==> src/rtl/duty_selector_pkg.sv <==
// duty_selector_pkg: selector FSM state type and width helpers
// shared by duty_selector and pwm_core.
package duty_selector_pkg;

    typedef enum logic [1:0] {
        IDLE   = 2'd0,
        HELD   = 2'd1,
        REPEAT = 2'd2
    } sel_state_e;

    // $clog2 that never collapses to a zero-width vector
    function automatic int min1_clog2(input longint n);
        int w;
        w = $clog2(n);
        return (w < 1) ? 1 : w;
    endfunction

    function automatic int idx_width(input int steps);
        return min1_clog2(longint'(steps));
    endfunction

    function automatic int cnt_width(input int period);
        return min1_clog2(longint'(period));
    endfunction

    function automatic int duty_width(input int period);
        return min1_clog2(longint'(period) + 1);
    endfunction

    function automatic int step_width(input int step);
        return min1_clog2(longint'(step) + 1);
    endfunction

    function automatic int rpt_width(input int cycles);
        return min1_clog2(longint'(cycles));
    endfunction

endpackage

==> src/rtl/duty_selector_pwm_core.sv <==
// pwm_core: free-running period counter, per-period duty latch
// and registered PWM comparator.
module pwm_core
    import duty_selector_pkg::*;
#(
    parameter int PERIOD = 100
) (
    input  logic                          clk,
    input  logic                          rst,
    input  logic [duty_width(PERIOD)-1:0] duty_in,
    input  logic                          load_en,
    output logic                          pwm_out,
    output logic                          period_start
);

    localparam int CW = cnt_width(PERIOD);
    localparam int DW = duty_width(PERIOD);
    localparam logic [CW-1:0] CNT_LAST = CW'(PERIOD - 1);

    logic [CW-1:0] cnt_q;
    logic [CW-1:0] cnt_d;
    logic [DW-1:0] duty_active_q;
    logic [DW-1:0] duty_active_d;
    logic          pwm_q;
    logic          pwm_d;
    logic          wrap;

    always_comb begin
        wrap          = (cnt_q == CNT_LAST);
        cnt_d         = wrap ? '0 : cnt_q + CW'(1);
        // Duty only changes on the period boundary.
        duty_active_d = duty_active_q;
        if (wrap && load_en) begin
            duty_active_d = duty_in;
        end
        pwm_d         = (DW'(cnt_q) < duty_active_q);
    end

    always_ff @(posedge clk) begin
        if (rst) begin
            cnt_q         <= '0;
            duty_active_q <= '0;
            pwm_q         <= 1'b0;
        end else begin
            cnt_q         <= cnt_d;
            duty_active_q <= duty_active_d;
            pwm_q         <= pwm_d;
        end
    end

    assign pwm_out      = pwm_q;
    assign period_start = (cnt_q == '0);

endmodule

==> src/rtl/duty_selector.sv <==
// duty_selector: push-button PWM duty-level stepper.
// Define DUTY_SELECTOR_AUTOREPEAT_EN to build hold-to-repeat.
module duty_selector
    import duty_selector_pkg::*;
#(
    parameter int PERIOD        = 100,
    parameter int STEPS         = 5,
    parameter int DUTY_STEP     = 25,
    parameter int REPEAT_CYCLES = 50000000
) (
    input  logic                       clk,
    input  logic                       rst,
    input  logic                       EN_Selector,
    output logic                       pwm_out,
    output logic [idx_width(STEPS)-1:0] duty_idx,
    output logic                       step_pulse,
    output logic                       period_start
);

    localparam int IW = idx_width(STEPS);
    localparam int DW = duty_width(PERIOD);
    localparam int SW = step_width(DUTY_STEP);
    localparam int PW = IW + SW;
    localparam logic [IW-1:0] IDX_LAST = IW'(STEPS - 1);

    if (PERIOD < 2 || PERIOD > 65535) begin : g_bad_period
        $error("duty_selector: PERIOD outside 2..65535");
    end
    if (STEPS < 2 || STEPS > 16) begin : g_bad_steps
        $error("duty_selector: STEPS outside 2..16");
    end
    if (DUTY_STEP < 0) begin : g_bad_step
        $error("duty_selector: DUTY_STEP negative");
    end
    if (longint'(STEPS - 1) * longint'(DUTY_STEP) > longint'(PERIOD)) begin : g_bad_range
        $error("duty_selector: top duty exceeds PERIOD");
    end
    if (REPEAT_CYCLES < 1) begin : g_bad_repeat
        $error("duty_selector: REPEAT_CYCLES must be >= 1");
    end

    sel_state_e    state_q;
    sel_state_e    state_d;
    logic          btn_q;
    logic          btn_d;
    logic [IW-1:0] duty_idx_q;
    logic [IW-1:0] duty_idx_d;
    logic          step_pulse_q;
    logic          step_pulse_d;
    logic          press;
    logic          advance;
    logic [PW-1:0] duty_prod;
    logic [DW-1:0] duty_val;

    assign press = EN_Selector && !btn_q;

`ifdef DUTY_SELECTOR_AUTOREPEAT_EN
    localparam int RW = rpt_width(REPEAT_CYCLES);
    localparam logic [RW-1:0] RPT_LAST = RW'(REPEAT_CYCLES - 1);

    logic [RW-1:0] rpt_q;
    logic [RW-1:0] rpt_d;
    logic          rpt_hit;

    assign rpt_hit = (rpt_q == RPT_LAST);

    always_comb begin
        rpt_d = rpt_q;
        if (state_q == IDLE || !EN_Selector || rpt_hit) begin
            rpt_d = '0;
        end else begin
            rpt_d = rpt_q + RW'(1);
        end
    end

    always_ff @(posedge clk) begin
        if (rst) begin
            rpt_q <= '0;
        end else begin
            rpt_q <= rpt_d;
        end
    end
`endif

    always_ff @(posedge clk) begin
        if (rst) begin
            state_q <= IDLE;
        end else begin
            state_q <= state_d;
        end
    end

    always_comb begin
        state_d = state_q;
        unique case (state_q)
            IDLE: begin
                if (press) begin
                    state_d = HELD;
                end
            end
            HELD: begin
                if (!EN_Selector) begin
                    state_d = IDLE;
`ifdef DUTY_SELECTOR_AUTOREPEAT_EN
                end else if (rpt_hit) begin
                    state_d = REPEAT;
`endif
                end
            end
`ifdef DUTY_SELECTOR_AUTOREPEAT_EN
            REPEAT: begin
                if (!EN_Selector) begin
                    state_d = IDLE;
                end
            end
`endif
            default: state_d = IDLE;
        endcase
    end

    always_comb begin
        advance = 1'b0;
        unique case (state_q)
            IDLE: advance = press;
`ifdef DUTY_SELECTOR_AUTOREPEAT_EN
            HELD, REPEAT: advance = EN_Selector && rpt_hit;
`endif
            default: advance = 1'b0;
        endcase
    end

    always_comb begin
        btn_d        = EN_Selector;
        step_pulse_d = advance;
        duty_idx_d   = duty_idx_q;
        if (advance) begin
            duty_idx_d = (duty_idx_q == IDX_LAST) ? '0 : duty_idx_q + IW'(1);
        end
    end

    // btn_q resets high so a button held through reset is not a press.
    always_ff @(posedge clk) begin
        if (rst) begin
            btn_q        <= 1'b1;
            duty_idx_q   <= '0;
            step_pulse_q <= 1'b0;
        end else begin
            btn_q        <= btn_d;
            duty_idx_q   <= duty_idx_d;
            step_pulse_q <= step_pulse_d;
        end
    end

    // Full-width product; the range check above makes the narrowing lossless.
    assign duty_prod = PW'(duty_idx_q) * PW'(DUTY_STEP);
    assign duty_val  = DW'(duty_prod);

    pwm_core #(
        .PERIOD(PERIOD)
    ) u_pwm_core (
        .clk         (clk),
        .rst         (rst),
        .duty_in     (duty_val),
        .load_en     (1'b1),
        .pwm_out     (pwm_out),
        .period_start(period_start)
    );

    assign duty_idx   = duty_idx_q;
    assign step_pulse = step_pulse_q;

endmodule

==> config.mk <==
export PLATFORM = asap7
export DESIGN_NAME = duty_selector
export DESIGN_NICKNAME = d
export VERILOG_FILES = /design/src/rtl/duty_selector_pkg.sv /design/src/rtl/duty_selector_pwm_core.sv /design/src/rtl/duty_selector.sv
export SDC_FILE = /design/constraint.sdc
export NUM_CORES = 1
export LEC_CHECK = 0
export ABC_AREA = 0
export BUFFER_PORTS_ARGS = -buffer_cell BUFx4_ASAP7_75t_R
export CORE_MARGIN = 1.2
export CORE_UTILIZATION = 30
export CORNER = TC
export CTS_CLUSTER_SIZE = 20
export DETAILED_ROUTE_END_ITERATION = 6
export GPL_TIMING_DRIVEN = 0
export PLACE_DENSITY = 0.44
export SKIP_LAST_GASP = 1
export SYNTH_ARGS = -nofsm -noshare
export SYNTH_HDL_FRONTEND = slang
export SYNTH_SLANG_ARGS = --single-unit
==> constraint.sdc <==
# times in ps, capacitances in fF
create_clock -name clk -period 635 [get_ports clk]
set_input_delay 63.5 -clock clk [delete_from_list [all_inputs] [get_ports clk]]
set_output_delay 63.5 -clock clk [all_outputs]
set_load 10 [all_outputs]
==> flow_summary.toml, run 1 <==
[floorplanning]
initial_core_util_pct = 32.06
rows = 25
ios = 9
die_h_um = 9.543
die_area_um2 = 91.07
die_w_um = 9.543
core_um2 = 47.75

[global_routing]
grt_max_degree = 13
grt_pass1_wl_um = 429
grt_pass1_vias = 942
grt.overflow.total = 0
track_usage_pct = 3.809

[detailed_routing]
drtIter0Drc = 9
num_vias = 973
remaining_drc_errors = 0
drtPass1Iterations = 2
ant_nets = 0
via_per_inst = 5.497
wirelength_um = 255
wl_per_cell_um = 1.441

[synth]
synth_top_area_cell = "DFFHQNx1"
syn_inst = 116
synth-warning-count = 1
ys.flop_type = "DFFHQNx1"
ys_types = 32
synth_seq_area_share_pct = 38.10
async_flop_share_pct = 0
avgSynthCellArea_um2 = 0.1320
synth_nets = 119
ys_ff_latch = 20
ys_top_cells_by_area = "DFFHQNx1 38%, NAND2x1 5.1%, AND3x1 4.6%"
synth.top_cell.area_share_pct = 38.10
synthesis.area_um2 = 15.31

[setup_path]
critPathMaxStageDelay_ps = 56
required_ps = 572
worstReg2RegStart = "u_pwm_core.cnt_q[0]$_SDFF_PP0_"
cp_max_fo = 7
crit_slowest_cell = "DFFHQNx1"
r2r_end = "u_pwm_core.duty_active_q[5]$_SDFFE_PP0P_"
r2r_setup_slack_ps = 381
worstSetupPathType = "register to output port"
r2r_cells = 5
startpoint = "u_pwm_core.cnt_q[2]$_SDFF_PP0_"
cp-start-kind = "register"
endpoint_kind = "output port"
arrival_ps = 243
timing.critical_path.cells = "BUFx3 -> AND3x1 -> AND5x1 -> BUFx4"

[clock_network]
numCtsBuffers = 3
tritoncts = "built"
cts_sinks = 20
cts_setup_buffers = 0
ctsResizeCount = 0
path_clk_slew_ps = 39
cts.hold.buffers_added = 0
htree_levels = 1
root_buffer = "BUFx2"
clock_latency_ps = 49
clock_path_buffers = 2

[placement]
post_dp_cell_area_um2 = 17.48
place_ws_ps = 384.0
place_congestion = 0.4776
post-dp-hpwl_um = 199.9
io_buffer_count = 7

[worst_hold_path]
holdPathStages = 2
min_to = "u_pwm_core.duty_active_q[5]$_SDFFE_PP0P_"
hp-start = "rst"
min_path_type = "input port to register"

[finish]
final_common_cell = "DFFHQNx1"
fin_area_um2 = 17.77
drive_gt1_share_pct = 39.37
n_antenna_cell = 0
nFillCells = 257
utilization_pct = 37.22
area_growth_pct = 16.10
mostFrequentLayoutCells = "20 x DFFHQNx1, 16 x INVx1, 9 x NAND2x1"
nNetsFinal = 131

[power]
peakVddDrop_uv = 567.1
power_density_nw_per_um2 = 3682
p_leak_nw = 17.25

[sta]
timing.hold.ws_ps = 18.56
rsz0062_at_grt = "false"
hold_viol = 0
period_minus_slack_ps = 306.8
slew_headroom_pct = 80.86
drv_slew = 0
period_share_pct = 48.31
tns_ps = 0
skew_ps = 4.751
max_freq_mhz = 3259
finalSetupViolCount = 0
max_slew.worst_pin.slew_ps = 61.24
setup_ws_ps = 328.2

[run_status]
status = "completed"

[flow_run]
cap_violations = 0
## state kept, by name, summed over array words and instances (netlist names)
name	cells
u_pwm_core.duty_active_q	6
u_pwm_core.pwm_out	1
step_pulse	1
u_pwm_core.cnt_q	7
state_q	1
btn_q	1
duty_idx	3
## routing by layer
layer  wire length (µm)  track usage (%)  vias to the layer above
M1                    -                -                      411
M2                  111            8.049                      528
M3                  125            7.493                       25
M4                   10            1.233                        9
M5                    7            1.757                        0
M6                    0                0                        0
M7                    0                0                        -
## report_power, final
part / leakage, nW / switching [mW] / internal, mW
Clock: 0.281 / 0.0126 / 0.00557
Sequential: 4.41 / 0.00101 / 0.0379
Combinational: 12.6 / 0.00461 / 0.00379
## metrics by stage
step,power [mW],std cells
floorplan,0.04732,116
global placement,0.04904,173
detailed placement,0.04906,173
CTS,0.06615,177
global route,0.06748,177
finish,0.06544,177
## kinds of logic (layout without fill, tap and decap cells)
family	Yosys count	count (layout)	share of synthesized area (%)
xor gates and xnor gates	6	6	6.381
buffers and inverters	26	37	10.38
and+or+nand+nor	39	39	25.24
adders and majority gates	1	1	0.8571
DFF	20	20	38.10
AOI/OAI and AO/OA	24	24	19.05
## critical path: cells and delay by family (launching register included)
family / cells / cell delay, ps
buffers and inverters: 2 / 64
and+or+nand+nor: 2 / 72
DFF: 1 / 56
## Yosys cell counts (3+ instances only)
library cell,count
DFFHQNx1,20
INVx1,16
NAND2x1,9
AND3x1,8
OA211x2,6
OR3x1,6
AND2x2,5
AO21x1,5
BUFx2,5
OA21x2,3
OR2x2,3
XNOR2x2,3
## cell type report
class	count	area, µm²	share of cell area (%)
Buffer	9	0.8311	4.676
Clock buffer	3	0.2187	1.231
Clock inverter	1	0.07290	0.4102
Inverter	17	0.7582	4.266
Multi-Input combinational cell	70	7.888	44.38
Sequential cell	20	5.832	32.81
Tap cell	50	1.458	8.203
Timing Repair Buffer	7	0.7144	4.020
## how the worst max path moves through the flow
stage,to,slack [ps]
2_1_floorplan,period_start,391
3_3_place_gp,u_pwm_core.duty_active_q[5]$_SDFFE_PP0P_,383
3_5_place_dp,u_pwm_core.duty_active_q[5]$_SDFFE_PP0P_,384
4_1_cts,period_start,326
5_1_grt,period_start,320
6_report,period_start,328
Power figures use the tool's default switching activity.
==> run 2: changes to the inputs <==
==> constraint.sdc (replaced) <==
# times in ps, capacitances in fF
create_clock -name clk -period 290 [get_ports clk]
set_input_delay 29 -clock clk [delete_from_list [all_inputs] [get_ports clk]]
set_output_delay 29 -clock clk [all_outputs]
set_load 10 [all_outputs]
==> flow_summary.toml, run 2 (synthesized netlist as in run 1, its figures left out) <==
[clock_network]
cts_sinks = 20
clock_path_buffers = 2
cts_setup_buffers = 0
root_buffer = "BUFx2"
tritoncts = "built"
htree_levels = 1
ctsResizeCount = 0
clock_latency_ps = 49
numCtsBuffers = 3
cts.hold.buffers_added = 3
path_clk_slew_ps = 39

[finish]
largest_reg_flops = 7
drive_gt1_share_pct = 40.77
mostFrequentLayoutCells = "20 x DFFHQNx1, 16 x INVx1, 11 x BUFx2"
register_area_um2 = 5.832
area_growth_pct = 17.52
fin_area_um2 = 17.99
nNetsFinal = 134
final_common_cell = "DFFHQNx1"
n_antenna_cell = 0
utilization_pct = 37.68
multi_input_area_um2 = 7.888
top_register = "u_pwm_core.cnt_q"
final_cells = 180
nFillCells = 256

[setup_path]
critPathMaxStageDelay_ps = 56
required_ps = 261
cp_max_fo = 7
timing.critical_path.cells = "BUFx3 -> AND3x1 -> AND5x1 -> BUFx4"
crit_slowest_cell = "DFFHQNx1"
r2r_end = "u_pwm_core.duty_active_q[5]$_SDFFE_PP0P_"
r2r_setup_slack_ps = 36
worstSetupPathType = "register to output port"
worstReg2RegStart = "u_pwm_core.cnt_q[0]$_SDFF_PP0_"
cp-start-kind = "register"
endpoint_kind = "output port"
arrival_ps = 243
setup.worst_path.end = "period_start"
startpoint = "u_pwm_core.cnt_q[2]$_SDFF_PP0_"
r2r_cells = 5

[sta]
period_minus_slack_ps = 272.3
tns_ps = 0
skew_ps = 4.712
drv_slew = 0
timing.hold.ws_ps = 9.043
rsz0062_at_grt = "false"
slew_headroom_pct = 80.86
max_freq_mhz = 3672
setup_ws_ps = 17.70
max_slew.worst_pin.slew_ps = 61.24
period_share_pct = 93.90
finalSetupViolCount = 0
hold_viol = 0

[placement]
place_congestion = 0.4776
place_ws_ps = 39.02
post-dp-hpwl_um = 199.9
dp_cells = 173
post_dp_cell_area_um2 = 17.48
io_buffer_count = 7

[floorplanning]
die_h_um = 9.543
die_w_um = 9.543
core_um2 = 47.75
ios = 9
rows = 25
initial_core_util_pct = 32.06
die_area_um2 = 91.07

[power]
peakVddDrop_uv = 1242
power_density_nw_per_um2 = 8004
total_power_mw = 0.1440
p_leak_nw = 17.46

[detailed_routing]
wirelength_um = 257
wl_per_cell_um = 1.428
remaining_drc_errors = 0
drtPass1Iterations = 2
num_vias = 985
drtIter0Drc = 9
ant_nets = 0
via_per_inst = 5.472

[global_routing]
grt_pass1_vias = 944
grt_pass1_wl_um = 430
grt.overflow.total = 0
track_usage_pct = 3.817
grt_max_degree = 13

[worst_hold_path]
holdPathStages = 2
min_path_type = "input port to register"
hp-start = "EN_Selector"

[run_status]
status = "completed"

[flow_run]
cap_violations = 0
[run 2: changes by cell type in the layout (fill, tap and decap cells not counted), sizes merged]
cell	previous run	this run
BUF	19	22
[run 2: cell type report]
class,instances,area share [%]
buffer,9,4.619
sequential,20,32.41
tap,50,8.104
multi-input combinational,70,43.84
inverter,17,4.214
clock inverter,1,0.4052
clock buffer,3,1.216
timing repair buffer,10,5.186
[run 2: worst min path at each step]
stage | slack, ps | to
finish | 9 | btn_q$_SDFF_PP1_
global route | 5 | btn_q$_SDFF_PP1_
global placement | 43 | u_pwm_core.duty_active_q[5]$_SDFFE_PP0P_
CTS | 8 | btn_q$_SDFF_PP1_
floorplan | 40 | btn_q$_SDFF_PP1_
detailed placement | 42 | u_pwm_core.duty_active_q[5]$_SDFFE_PP0P_
[run 2: report_power, final]
| part | switching [mW] | internal, mW |
|---|---|---|
| logic | 0.0103 | 0.00880 |
| clock network | 0.0275 | 0.0122 |
| registers | 0.00221 | 0.0830 |
[run 2: worst max-delay path, delay by kind of cell, from the launching register on]
| family | cells | cell delay (ps) |
|---|---|---|
| flops | 1 | 56 |
| simple gates | 2 | 72 |
| buf+inv | 2 | 64 |
[run 2: metal layers]
metal  wire, µm  track usage (%)  vias to the layer above
M1            -                -                      417
M2          112            8.049                      534
M3          125            7.528                       25
M4           10            1.233                        9
M5            7            1.757                        0
M6            0                0                        0
M7            0                0                        -
==> run 3: changes to the inputs <==
--- a/config.mk
+++ b/config.mk
@@ -5,15 +5,17 @@
 export SDC_FILE = /design/constraint.sdc
 export NUM_CORES = 1
 export LEC_CHECK = 0
-export ABC_AREA = 0
+export ABC_AREA = 1
 export BUFFER_PORTS_ARGS = -buffer_cell BUFx4_ASAP7_75t_R
+export CELL_PAD_IN_SITES_DETAIL_PLACEMENT = 1
+export CELL_PAD_IN_SITES_GLOBAL_PLACEMENT = 1
 export CORE_MARGIN = 1.2
 export CORE_UTILIZATION = 30
 export CORNER = TC
 export CTS_CLUSTER_SIZE = 20
 export DETAILED_ROUTE_END_ITERATION = 6
 export GPL_TIMING_DRIVEN = 0
-export PLACE_DENSITY = 0.44
+export PLACE_DENSITY = 0.52
 export SKIP_LAST_GASP = 1
 export SYNTH_ARGS = -nofsm -noshare
 export SYNTH_HDL_FRONTEND = slang
==> flow_summary.toml, run 3 <==
[setup_path]
required_ps = 261
endpoint_kind = "output port"
cp-start-kind = "register"
cp_max_fo = 6
arrival_ps = 232
worstSetupPathType = "register to output port"

[clock_network]
ctsResizeCount = 0
clock_latency_ps = 49
htree_levels = 1
tritoncts = "built"
clock_path_buffers = 2
cts_sinks = 20
root_buffer = "BUFx2"
numCtsBuffers = 3
path_clk_slew_ps = 40

[detailed_routing]
dr.max_layer_used = "M5"
ant_nets = 0
wl_m2_um = 106
m4_length_um = 7
drtPass1Iterations = 2
wirelength_um = 248
via_per_inst = 5.111
drtIter0Drc = 2
wl_per_cell_um = 1.305
remaining_drc_errors = 0
num_vias = 971
wl_m3_um = 129

[placement]
dp_cells = 185
post-dp-hpwl_um = 206.4
io_buffer_count = 7
place_congestion = 0.5033

[floorplanning]
die_w_um = 9.724
initial_core_util_pct = 31.69
core_um2 = 50.80
die_h_um = 9.724
ios = 9
rows = 26
die_area_um2 = 94.56

[finish]
drive_gt1_share_pct = 31.88
n_antenna_cell = 0
nNetsFinal = 142
area_growth_pct = 16.13
final_cells = 190
largest_reg_flops = 7
nFillCells = 311
final_common_cell = "DFFHQNx1"
mostFrequentLayoutCells = "20 x DFFHQNx1, 19 x INVx1, 12 x NOR2x1"
register_area_um2 = 5.832
multi_input_area_um2 = 8.500
top_register = "u_pwm_core.cnt_q"

[synth]
synthMostInstantiatedCell = "DFFHQNx1"
syn_inst = 126
synth-warning-count = 1
synth_top_area_cell = "DFFHQNx1"
async_flop_share_pct = 0
synth_nets = 129
synthesis.area_um2 = 16.10
synth_commonest_cells = "20 x DFFHQNx1, 19 x INVx1, 12 x NOR2x1"
synth.top_cell.area_share_pct = 36.23
ys_types = 29
ys.flop_type = "DFFHQNx1"
ys_ff_latch = 20
synth_seq_area_share_pct = 36.23
avgSynthCellArea_um2 = 0.1277
ys_top_cells_by_area = "DFFHQNx1 36%, NOR2x1 6.5%, INVx1 5.2%"

[global_routing]
grt_pass1_wl_um = 422
track_usage_pct = 3.406
grt_pass1_vias = 993
grt_max_degree = 13
grt.overflow.total = 0

[sta]
finalSetupViolCount = 0
max_slew.worst_pin.slew_ps = 64.06
slew_headroom_pct = 79.98
drv_slew = 0
max_freq_mhz = 3828
skew_ps = 5.878
hold_viol = 0
period_share_pct = 90.08
rsz0062_at_grt = "false"
tns_ps = 0
period_minus_slack_ps = 261.2

[power]
power_density_nw_per_um2 = 7860
peakVddDrop_uv = 1588
total_power_mw = 0.1469
p_leak_nw = 16.73

[flow_run]
cap_violations = 0

[worst_hold_path]
min_path_type = "input port to register"

[run_status]
status = "completed"
-- run 3: cell types whose count changed in the layout (fill, tap and decap cells not counted), moves of 3 or more --
cell,previous run,this run
AOI21x1,2,6
NOR2x1,0,12
INVx1,16,19
OAI21x1,1,6
AO21x2,0,3
NOR2x2,0,5
NAND2x1,9,6
OA211x2,6,1
NAND3x1,1,5
OR3x1,6,2
-- run 3: critical path, cell delays in order (launching register included) --
cell      delay, ps
DFFHQNx1         84
AND3x1           35
AND4x1           28
BUFx4            35
-- run 3: kinds of logic (layout without fill, tap and decap cells) --
kind of cell	after synthesis	in the layout	synth area share (%)
xor+xnor	3	3	2.989
flops	20	20	36.23
buf+inv	31	43	10.96
simple gates	47	47	31.61
compound gates	25	25	18.21
-- run 3: final timing paths --
| kind | from | cells after the start | slack (ps) | end |
|---|---|---|---|---|
| max | u_pwm_core.cnt_q[4]$_SDFF_PP0_ | 3 | 29 | period_start |
| min | EN_Selector | 2 | 8 | btn_q$_SDFF_PP1_ |
| max reg2reg | u_pwm_core.cnt_q[4]$_SDFF_PP0_ | 5 | 59 | u_pwm_core.duty_active_q[1]$_SDFFE_PP0P_ |
| min reg2reg | u_pwm_core.duty_active_q[5]$_SDFFE_PP0P_ | 1 | 55 | u_pwm_core.duty_active_q[5]$_SDFFE_PP0P_ |
-- run 3: final cells by class --
class | instances | share of cell area, %
buffer | 9 | 4.056
clock inverter | 1 | 0.3900
multi-input combinational | 75 | 45.48
clock buffer | 3 | 1.170
timing repair buffer | 8 | 4.212
inverter | 22 | 5.382
tap | 52 | 8.112
sequential | 20 | 31.20
-- run 3: stage by stage --
step                hold WS, ps  setup slack [ps]  cell area, µm²  util (%)
floorplan                 39.67             70.40           16.10         -
global placement          53.22             55.00           18.33     36.08
detailed placement        53.39             56.81           18.33     36.08
CTS                       6.016             26.11           18.69     36.80
global route              4.291             18.12           18.69     36.80
finish                    8.113             28.76           18.69     36.80
-- run 3: per-layer routing --
layer | track usage, % | vias up
M3 | 7.287 | 11
M6 | 0 | 0
M2 | 6.810 | 534
M5 | 1.087 | 0
M1 | - | 421
M7 | 0 | -
M4 | 1.174 | 5
-- run 3: repair_timing --
action / 4_1_cts / 5_1_grt
hold endpoints to repair: 2 / 0
hold buffers: 1 / 0
setup buffers: 0 / 0
-- run 3: where the power goes --
part | leakage, nW | switching (mW) | total (mW) | internal [mW]
Clock | 0.281 | 0.0278 | 0.0400 | 0.0122
Sequential | 4.41 | 0.00125 | 0.0841 | 0.0829
Combinational | 12.0 | 0.0137 | 0.0228 | 0.00910
